`src/rtl/uart_tx_buffer.sv`:
```
// ---------------------------------------------------------------------------
// uart_tx_buffer
//
// Byte FIFO between the core's transmit strobe and the UART transmitter's
// AXI-stream input. The core pushes bytes with a one-cycle strobe and has no
// back-pressure. Writes that arrive while the buffer is full are dropped and
// recorded in a sticky overflow flag. Bytes leave one at a time on a
// registered valid/ready stream.
//
// Storage is a (DEPTH-1)-entry circular RAM followed by a single output
// register that drives m_tdata/m_tvalid. count covers both, so total capacity
// is DEPTH bytes.
//
// Ports
//   clk       single clock
//   n_rst     asynchronous active-low reset
//   wr_en     write strobe from the core, one byte per cycle high
//   wr_data   byte to enqueue, sampled when wr_en=1
//   clear     synchronous flush of all held bytes and the overflow flag
//   full      registered, count==DEPTH
//   empty     registered, count==0
//   count     registered, number of bytes held (0..DEPTH)
//   overflow  sticky, set when a write was dropped
//   m_tdata   byte offered to the UART
//   m_tvalid  m_tdata is valid
//   m_tready  UART accepts the byte
// ---------------------------------------------------------------------------
module uart_tx_buffer #(
  parameter int DEPTH = 16,
  parameter int CW    = $clog2(DEPTH) + 1
) (
  input  logic          clk,
  input  logic          n_rst,
  input  logic          wr_en,
  input  logic [7:0]    wr_data,
  input  logic          clear,
  output logic          full,
  output logic          empty,
  output logic [CW-1:0] count,
  output logic          overflow,
  output logic [7:0]    m_tdata,
  output logic          m_tvalid,
  input  logic          m_tready
);

  // The RAM holds everything except the byte sitting in the output register.
  // DEPTH-1 is not a power of two, so pointers wrap explicitly at RAM_DEPTH-1
  // rather than relying on natural binary rollover.
  localparam int RAM_DEPTH = DEPTH - 1;
  localparam int PW        = (RAM_DEPTH > 1) ? $clog2(RAM_DEPTH) : 1;

  localparam logic [PW-1:0] PTR_LAST  = PW'(RAM_DEPTH - 1);
  localparam logic [CW-1:0] COUNT_MAX = CW'(DEPTH);

  logic [7:0]    ram [RAM_DEPTH];
  logic [PW-1:0] wr_ptr;
  logic [PW-1:0] rd_ptr;

  logic          pop;
  logic          push;
  logic          ram_empty;
  logic          to_out;
  logic          to_ram;
  logic          load_from_ram;
  logic [CW-1:0] ram_count;
  logic [CW-1:0] count_next;

  function automatic logic [PW-1:0] ptr_inc(input logic [PW-1:0] p);
    return (p == PTR_LAST) ? '0 : p + 1'b1;
  endfunction

  // Handshake and routing decisions.
  // The RAM can only be non-empty while the output register is valid, so the
  // RAM occupancy is simply count minus the output register's valid bit.
  // A write is accepted when there is room, or when a pop frees a slot in the
  // same cycle. An accepted byte bypasses the RAM whenever the output register
  // is (or is about to become) vacant and nothing older is waiting in the RAM;
  // this keeps the one-cycle write latency and the no-bubble streaming.
  always_comb begin
    pop           = m_tvalid & m_tready;
    ram_count     = count - CW'(m_tvalid);
    ram_empty     = (ram_count == '0);
    push          = wr_en & ((count != COUNT_MAX) | pop);
    to_out        = push & (~m_tvalid | (pop & ram_empty));
    to_ram        = push & ~to_out;
    load_from_ram = pop & ~ram_empty;
    count_next    = count + CW'(push) - CW'(pop);
  end

  // RAM write port. No reset is needed on the array itself: pointers and count
  // define which entries are meaningful. When the buffer is full and a push
  // coincides with a pop, wr_ptr equals rd_ptr; the output register still
  // captures the old entry because both sides sample pre-edge contents.
  always_ff @(posedge clk) begin
    if (to_ram && !clear) begin
      ram[wr_ptr] <= wr_data;
    end
  end

  // Output register, pointers and status flags.
  // clear outranks any simultaneous write or pop, including suppressing the
  // overflow that a dropped write would otherwise record. Status flags are
  // derived from the next count so they line up with count itself.
  always_ff @(posedge clk or negedge n_rst) begin
    if (!n_rst) begin
      m_tdata  <= 8'h00;
      m_tvalid <= 1'b0;
      wr_ptr   <= '0;
      rd_ptr   <= '0;
      count    <= '0;
      full     <= 1'b0;
      empty    <= 1'b1;
      overflow <= 1'b0;
    end else if (clear) begin
      m_tdata  <= 8'h00;
      m_tvalid <= 1'b0;
      wr_ptr   <= '0;
      rd_ptr   <= '0;
      count    <= '0;
      full     <= 1'b0;
      empty    <= 1'b1;
      overflow <= 1'b0;
    end else begin
      if (load_from_ram) begin
        m_tdata  <= ram[rd_ptr];
        rd_ptr   <= ptr_inc(rd_ptr);
      end else if (to_out) begin
        m_tdata  <= wr_data;
        m_tvalid <= 1'b1;
      end else if (pop) begin
        m_tvalid <= 1'b0;
      end

      if (to_ram) begin
        wr_ptr <= ptr_inc(wr_ptr);
      end

      count <= count_next;
      full  <= (count_next == COUNT_MAX);
      empty <= (count_next == '0);

      if (wr_en && !push) begin
        overflow <= 1'b1;
      end
    end
  end

endmodule
```
`config.mk`:
```
export PLATFORM = asap7
export DESIGN_NAME = uart_tx_buffer
export DESIGN_NICKNAME = d
export VERILOG_FILES = /design/src/rtl/uart_tx_buffer.sv
export SDC_FILE = /design/constraint.sdc
export NUM_CORES = 1
export LEC_CHECK = 0
export BUFFER_PORTS_ARGS = -buffer_cell BUFx3_ASAP7_75t_R
export CORE_AREA = 1 1 27.7 14.6
export CORNER = TC
export CTS_CLUSTER_SIZE = 14
export DETAILED_ROUTE_END_ITERATION = 16
export DIE_AREA = 0 0 28.7 15.6
export HOLD_SLACK_MARGIN = 5.0
export MAX_ROUTING_LAYER = M5
export RECOVER_POWER = 50
export SLEW_MARGIN = 10
export SYNTH_ARGS = -nofsm -noshare
export SYNTH_HDL_FRONTEND = slang
export SYNTH_SLANG_ARGS = --single-unit
export TNS_END_PERCENT = 20
```
`constraint.sdc`:
```
# times in ps, capacitances in fF
create_clock -name clk -period 610 [get_ports clk]
set_input_delay 91.5 -clock clk [delete_from_list [all_inputs] [get_ports clk]]
set_output_delay 91.5 -clock clk [all_outputs]
set_load 2 [all_outputs]
```
==> results of run 1 <==
[cell families (layout without fill, tap and decap cells)]
| family | count (synthesis) | count (layout) |
|---|---|---|
| xor gates and xnor gates | 5 | 5 |
| buffers and inverters | 136 | 136 |
| DFF | 145 | 145 |
| AOI/OAI and AO/OA | 237 | 237 |
| adders and majority gates | 1 | 1 |
| other | 1 | 25 |
| and+or+nand+nor | 281 | 281 |
[flip-flops by register name, summed over array words and instances (netlist names)]
register  count
overflow      1
ram         120
m_tdata       8
full          1
rd_ptr        4
wr_ptr        4
empty         1
count         5
m_tvalid      1
[critical path: stages (launching register included)]
cell and delay [ps]:
DFFASRHQNx1 63, BUFx2 112, OA211x2 101, OR3x1 40, AO21x1 26, AO32x1 32, OA21x2 25
[power breakdown]
group / internal (mW) / switching (mW) / total, mW
clock network: 0.219 / 0.128 / 0.347
logic: 0.0836 / 0.0857 / 0.169
registers: 0.317 / 0.0252 / 0.342
total: 0.620 / 0.239 / 0.858
[layout make-up]
class,count,area share [%]
tie,25,0.977
multi-input combinational,524,44.8
clock buffer,25,5.65
inverter,73,2.88
sequential,145,39.7
clock inverter,7,0.534
timing repair buffer,31,2.18
tap,126,3.28
[layer usage]
layer | vias to the layer above | wire [um] | part of all wire (%) | global-route usage [%]
M3 | 413 | 829 | 36 | 8.74
M4 | 50 | 291 | 13 | 2.94
M7 | - | 0 | 0 | -
M1 | 2700 | - | - | -
M2 | 3907 | 1140 | 50 | 18.0
M6 | 0 | 0 | 0 | -
M5 | 0 | 43 | 1.9 | 1.42
[synth_stat cells, types with 2 or more instances]
cell,count
DFFHQNx1,120
OAI21x1,9
DFFASRHQNx1,25
AND2x2,21
AO21x2,2
OR2x2,4
AO33x2,5
OR3x1,11
INVx2,3
BUFx2,30
INVx1,70
AO21x1,135
NOR2x1,127
BUFx6f,25
OR4x1,11
AO221x1,3
AO32x1,9
BUFx12f,7
XNOR2x2,3
OA211x2,43
OR5x1,2
OA21x2,20
AOI22x1,2
AND4x1,14
NAND2x1,67
AND3x1,20
AOI21x1,6
[how the worst max path moves through the flow]
stage	startpoint	end	cells after the start
2_1_floorplan	m_tready	full	11
3_3_place_gp	m_tready	full	11
3_5_place_dp	m_tready	ram[7][7]	6
4_1_cts	count[0]	ram[0][7]	6
5_1_grt	count[0]	ram[0][6]	6
6_report	rd_ptr[0]	m_tdata[6]	6
==> qor.yml, run 1 <==
outcome:
  outcome: "finished clean"
synthesis:
  synth_fa_ha_area_share_pct: 0.193
  synth.distinct_cells: 39
  synth_top_flop_cell: "DFFHQNx1"
  syn_area_um2: 106
  synthXorXnorAreaFrac_pct: 0.772
  synth_area_per_cell_um2: 0.131
  synthSimpleGateAreaFrac_pct: 24.0
  yosysWarnings: 1
  ys_seq_area_share_pct: 42.0
  synth-seq-cells: 145
  synthTopCellsByArea: "DFFHQNx1 (33%), AO21x1 (11%), NOR2x1 (11%)"
  synth_comb_area_leader: "simple AND/OR/NAND/NOR gates"
  syn_inst: 806
  synth_top_area_share_pct: 33.1
  synth_compound_area_share_pct: 22.6
  synth_top_area_cell: "DFFHQNx1"
  async_flop_share_pct: 17.2
clock_tree:
  postCtsSetupBuffers: 0
  cts_tree: "done"
  htree_levels: 4
  cts_buffers: 17
  holdBufCountCts: 0
  cts_repair_resize_count: 0
  cts_max_path_buffers: 2
  cts-root-buf: "BUFx8"
  clkSinkCount: 145
  insertion_delay_ps: 79
  clk_pin_slew_worst_paths_ps: 12
grt:
  grt_usage_pct: 8.12
  grt_start_max_net_pins: 67
  grt_remaining_overflow: 0
  grt_pass1_wl_um: 3460
  grt_pass1_vias: 5980
final_layout:
  fill_cells: 1644
  multi_input_area_um2: 50.1
  final_common_cell: "AO21x1"
  seqCellArea_um2: 44.5
  utilization_pct: 31.1
  layout-drive-gt1-share_pct: 20.1
  area_delta_synth_final_pct: 5.83
  layoutNonFillerInstCount: 956
  final_cell_mix: "AO21x1 (135), NOR2x1 (127), DFFHQNx1 (120), INVx1 (71), NAND2x1 (67)"
  layout.nets: 831
  num_antenna_cells: 0
  final_area_um2: 112
timing:
  timing_hold_violations_final: 0
  relSlewSlack_pct: 4.67
  whs_ps: 28.1
  max_freq_mhz: 2340
  fin_crit_ps: 428
  setup_ws_ps: 182
  fin_skew_ps: 7.51
  finalMaxSlewViolations: 0
  worstMarginPinSlew_ps: 305
  finalSetupTns_ps: 0
  fin_crit_sh_pct: 70.2
  setup_viol: 0
  rsz0062_at_grt: "no"
placed_design:
  place_area_um2: 105
  dp_hpwl_um: 1550
  io_buffers: 29
  place_inst: 924
  dp_slack_ps: 229
  routabilityCongestion: 0.619
critical_path:
  startpoint_type: "flip-flop"
  worstSetupPathType: "reg2reg"
  rrSetupSlack_ps: 182
  critPathArrivalTime_ps: 497
  crit_fanout: 66
  end_kind: "flip-flop"
  r2r-end: "m_tdata[6]"
  r2r_cells: 6
  worstReg2RegStart: "rd_ptr[0]"
  cp.required_ps: 678
detailed_routing:
  avgViaCountPerCell: 7.40
  routed_wl_um: 2310
  first_pass_iters: 4
  vias: 7070
  route.detailed.drc: 0
  wire_per_inst_um: 2.41
  drtAntennaViolNets: 0
  drt_iter0_drc: 199
die:
  io_pins: 30
  initial_utilization_pct: 29.4
  dieHeight_um: 15.6
  die_width_um: 28.7
  rows: 50
  core_um2: 359
  die-area_um2: 448
hold_path:
  worst_hold_path_type: "in2async"
power_and_ir_drop:
  leakage_nw: 99.2
  power_mw: 0.858
  peakVddDrop_uv: 2110
  power_density_nw_per_um2: 7670
flow_run:
  maxCapViolCount: 0
Power figures use the tool's default switching activity.
==> run 2, diff against run 1 <==
- clock period: 610 -> 400 ps (I/O delays scaled with it)
==> qor.yml, run 2 (same netlist as run 1, synthesis figures left out) <==
placed_design:
  dp_hpwl_um: 1600
  place_inst: 947
  routabilityCongestion: 0.623
  io_buffers: 29
  dp_slack_ps: 40.9
detailed_routing:
  first_pass_iters: 4
  wl_m3_um: 859
  drtAntennaViolNets: 0
  vias: 7273
  route.detailed.drc: 0
  avgViaCountPerCell: 7.41
  routed_wl_um: 2360
  wire_per_inst_um: 2.40
  wl_m4_um: 253
  drt-m2-wl_um: 1220
  drt_iter0_drc: 130
outcome:
  outcome: "finished clean"
clock_tree:
  cts_tree: "done"
  insertion_delay_ps: 82
  clkSinkCount: 145
  htree_levels: 4
  cts_buffers: 17
  cts_repair_resize_count: 0
  clk_pin_slew_worst_paths_ps: 14
  cts_max_path_buffers: 2
  postCtsSetupBuffers: 0
  cts-root-buf: "BUFx8"
critical_path:
  worstReg2RegStart: "count[1]"
  worstSetupPathType: "reg2reg"
  r2r_cells: 7
  end_kind: "flip-flop"
  critPathCapture: "ram[11][1]"
  crit_fanout: 20
  cp.required_ps: 462
  cp-startpoint: "count[1]"
  critPathArrivalTime_ps: 437
  r2r-end: "ram[11][1]"
  startpoint_type: "flip-flop"
  rrSetupSlack_ps: 25
die:
  initial_utilization_pct: 29.4
  die_width_um: 28.7
  die-area_um2: 448
  core_um2: 359
  dieHeight_um: 15.6
  io_pins: 30
  rows: 50
timing:
  relSlewSlack_pct: 62.6
  fin_crit_sh_pct: 93.8
  fin_skew_ps: 9.77
  timing_hold_violations_final: 0
  setup_ws_ps: 24.9
  worstMarginPinSlew_ps: 120
  max_freq_mhz: 2670
  rsz0062_at_grt: "no"
  finalMaxSlewViolations: 0
  setup_viol: 0
  finalSetupTns_ps: 0
  fin_crit_ps: 375
hold_path:
  worst_hold_path_type: "in2reg"
  hp-start: "clear"
  hold_depth: 2
grt:
  grt_usage_pct: 8.28
  grt_pass1_wl_um: 3530
  grt_start_max_net_pins: 67
  grt_remaining_overflow: 0
  grt_pass1_vias: 6078
final_layout:
  final_common_cell: "AO21x1"
  largest_register: "ram"
  num_antenna_cells: 0
  largest_reg_flops: 120
  layout.nets: 857
  area_delta_synth_final_pct: 9.73
  reg_top3: "ram x120, m_tdata x8, count x5"
  layout-drive-gt1-share_pct: 22.8
  layoutNonFillerInstCount: 982
  final_cell_mix: "AO21x1 (135), NOR2x1 (127), DFFHQNx1 (120), INVx1 (70), NAND2x1 (67)"
flow_run:
  maxCapViolCount: 0
power_and_ir_drop:
  power_density_nw_per_um2: 12200
  peakVddDrop_uv: 3830
  leakage_nw: 107
## run 2: final cells by class
class                   instances  area (um2)
clock buffers                  27        7.93
fillers                      1659         243
repair buffers                 57        4.75
inverters                      73        3.24
tie cells                      25        1.09
well taps                     126        3.67
multi-input cells             524        50.2
clock inverters                 5       0.714
flip-flops and latches        145        44.5
## run 2: report_power, final
part | internal (mW) | switching [mW]
sequential | 0.483 | 0.0397
combinational | 0.130 | 0.133
clock | 0.430 | 0.206
total | 1.04 | 0.379
## run 2: worst min-delay path by stage
stage | end | slack (ps)
2_1_floorplan | empty | 33
3_3_place_gp | ram[9][2] | 65
3_5_place_dp | ram[9][4] | 65
4_1_cts | wr_ptr[2] | 6
5_1_grt | overflow | 9
6_report | overflow | 12
## run 2: worst max-delay path, cell delays in order (launching register included)
cell         delay (ps)
DFFASRHQNx1          86
AND4x1               50
AND3x1               47
NOR3x2               50
AND3x1               28
BUFx2                41
NAND2x1              22
OA21x2               24
## run 2: stage by stage
stage | cell area, um2 | hold slack [ps] | total power, mW | utilization, %
final | 116 | 11.8 | 1.42 | 32.3
after global routing | 116 | 8.68 | 1.45 | 32.3
after CTS | 117 | 6.16 | 1.43 | 32.4
after detailed placement | 108 | 65.0 | 0.800 | 30.0
after global placement | 108 | 64.8 | 0.801 | 30.0
after floorplan | 107 | 33.3 | 0.749 | -
## run 2: metal layers
layer | part of all wire (%) | track usage [%]
M2 | 51 | 19.3
M3 | 36 | 8.90
M4 | 11 | 2.17
M5 | 1.4 | 1.26
M6 | 0 | -
M7 | 0 | -
## run 2: what timing repair did
action / CTS / global route
setup endpoints to repair: 0 / 0
endpoints found under the hold margin: 25 / 0
hold buffers: 3 / 0
==> run 3, diff against run 2 <==
- ABC_AREA: default -> 1
- CORE_AREA: 1 1 27.7 14.6 -> 1 1 29.4 15.5
- DIE_AREA: 0 0 28.7 15.6 -> 0 0 30.4 16.5
==> qor.yml, run 3 <==
timing:
  setup_viol: 0
  timing_hold_violations_final: 0
  max_freq_mhz: 2680
  setup_ws_ps: 26.3
  fin_crit_sh_pct: 93.4
  worstMarginPinSlew_ps: 204
  rsz0062_at_grt: "no"
  fin_skew_ps: 8.14
  finalSetupTns_ps: 0
  fin_crit_ps: 374
  finalMaxSlewViolations: 0
  relSlewSlack_pct: 36.3
hold_path:
  hold_path_end: "m_tdata[6]"
  hp-start: "wr_data[6]"
  worst_hold_path_type: "in2reg"
  hold_depth: 3
final_layout:
  area_delta_synth_final_pct: 11.7
  final_common_cell: "OAI21x1"
  fill_cells: 1847
  utilization_pct: 33.0
  largest_register: "ram"
  layout-drive-gt1-share_pct: 15.6
  num_antenna_cells: 0
  final_area_um2: 134
  reg_top3: "ram x120, m_tdata x8, count x5"
  largest_reg_flops: 120
  final_cell_mix: "OAI21x1 (235), INVx1 (160), DFFHQNx1 (120), AO21x1 (84), NAND2x1 (64)"
  layout.nets: 1018
clock_tree:
  cts_repair_resize_count: 0
  holdBufCountCts: 11
  htree_levels: 4
  cts-root-buf: "BUFx8"
  insertion_delay_ps: 82
  clk_pin_slew_worst_paths_ps: 13
  cts_max_path_buffers: 2
  cts_buffers: 17
  cts_tree: "done"
  postCtsSetupBuffers: 0
  clkSinkCount: 145
critical_path:
  worstSetupPathType: "reg2reg"
  rrSetupSlack_ps: 26
  r2r-end: "ram[9][0]"
  r2r_cells: 9
  crit_fanout: 17
  worstReg2RegStart: "count[0]"
  crit_chain: "INVx1 -> AND4x1 -> OAI21x1 -> OAI21x1 -> NOR2x2 -> NAND3x1 -> BUFx2 -> OAI21x1 -> OAI21x1"
  cp.required_ps: 459
  startpoint_type: "flip-flop"
  slowest_stage: "DFFASRHQNx1"
  crit_top_cell: "OAI21x1"
  worst_path_largest_cell_delay_ps: 74
  end_kind: "flip-flop"
  critPathArrivalTime_ps: 433
synthesis:
  ys_seq_area_share_pct: 37.1
  yosysWarnings: 1
  syn_inst: 936
  synth_top_flop_cell: "DFFHQNx1"
  synth_commonest_cells: "OAI21x1 (235), INVx1 (161), DFFHQNx1 (120), AO21x1 (84), NAND2x1 (63)"
  synth_top_area_cell: "DFFHQNx1"
  synth_most_common_cell: "OAI21x1"
  synth-seq-cells: 145
  syn_area_um2: 120
  synth_top_area_share_pct: 29.2
  synthTopCellsByArea: "DFFHQNx1 (29%), OAI21x1 (23%), DFFASRHQNx1 (7.9%)"
  async_flop_share_pct: 17.2
  synth_area_per_cell_um2: 0.128
  synth.distinct_cells: 35
die:
  die-area_um2: 502
  initial_utilization_pct: 29.5
  die_width_um: 30.4
  io_pins: 30
  rows: 53
  core_um2: 406
  dieHeight_um: 16.5
detailed_routing:
  first_pass_iters: 4
  drtAntennaViolNets: 0
  wire_per_inst_um: 2.44
  vias: 8443
  drt_iter0_drc: 150
  route.detailed.drc: 0
  routed_wl_um: 2800
  avgViaCountPerCell: 7.34
placed_design:
  routabilityCongestion: 0.629
  place_area_um2: 126
  dp_hpwl_um: 2030
  io_buffers: 29
  dp_slack_ps: 36.0
outcome:
  outcome: "finished clean"
grt:
  grt_remaining_overflow: 0
  grt_usage_pct: 9.10
  grt_start_max_net_pins: 38
  grt_pass1_wl_um: 4230
  grt_pass1_vias: 7278
power_and_ir_drop:
  power_density_nw_per_um2: 11700
  leakage_nw: 120
  power_mw: 1.56
  peakVddDrop_uv: 5270
flow_run:
  maxCapViolCount: 0
## run 3: metrics by stage
stage / cells / hold WS, ps
5_1_grt: 1150 / 8.82
6_report: 1150 / 11.0
4_1_cts: 1150 / 7.89
3_5_place_dp: 1107 / 52.9
2_1_floorplan: 960 / 33.3
3_3_place_gp: 1107 / 52.5
## run 3: area by class of cell
type / count / area (um2) / area share, %
multi-input combinational: 570 / 63.2 / 47.2
sequential: 145 / 44.5 / 33.2
inverter: 163 / 7.17 / 5.36
timing repair buffer: 82 / 6.98 / 5.22
clock buffer: 25 / 6.52 / 4.87
tap: 133 / 3.88 / 2.90
tie: 25 / 1.09 / 0.817
clock inverter: 7 / 0.569 / 0.425
## run 3: worst max-delay path by stage
| stage | start | to | slack [ps] | cells after the start |
|---|---|---|---|---|
| 6_report | count[0] | ram[9][0] | 26 | 9 |
| 3_5_place_dp | m_tvalid | full | 36 | 12 |
| 3_3_place_gp | m_tvalid | full | 38 | 12 |
| 5_1_grt | m_tvalid | full | 13 | 12 |
| 2_1_floorplan | m_tvalid | full | 18 | 13 |
| 4_1_cts | m_tvalid | full | 35 | 12 |
## run 3: critical path, delay by kind of cell (launching register included)
family / cells / cell delay [ps]
AO/OA/AOI/OAI: 4 / 79
flip-flops: 1 / 74
AND/OR/NAND/NOR: 3 / 98
buffers and inverters: 2 / 94
## run 3: report_power, final
group	internal (mW)	leakage (nW)	switching (mW)
logic	0.194	79.2	0.304
clock network	0.345	10.7	0.200
registers	0.495	30.2	0.0259
## run 3: logic make-up (layout without fill, tap and decap cells)
kind of cell,after synthesis,in the layout,share of synthesized area [%]
compound gates,404,404,37.6
xor+xnor,2,2,0.268
fa+ha+maj,1,1,0.170
buf+inv,220,277,10.1
flops,145,145,37.1
other cells,1,25,0.0365
simple gates,163,163,14.7
## run 3: layer usage
layer  wire length (um)  up-vias  global-route usage [%]
M6                    0        0                       -
M1                    -     3160                       -
M2                 1390     4798                    20.1
M3                 1050      428                    10.5
M4                  326       57                    2.69
M5                   40        0                    1.25
M7                    0        -                       -
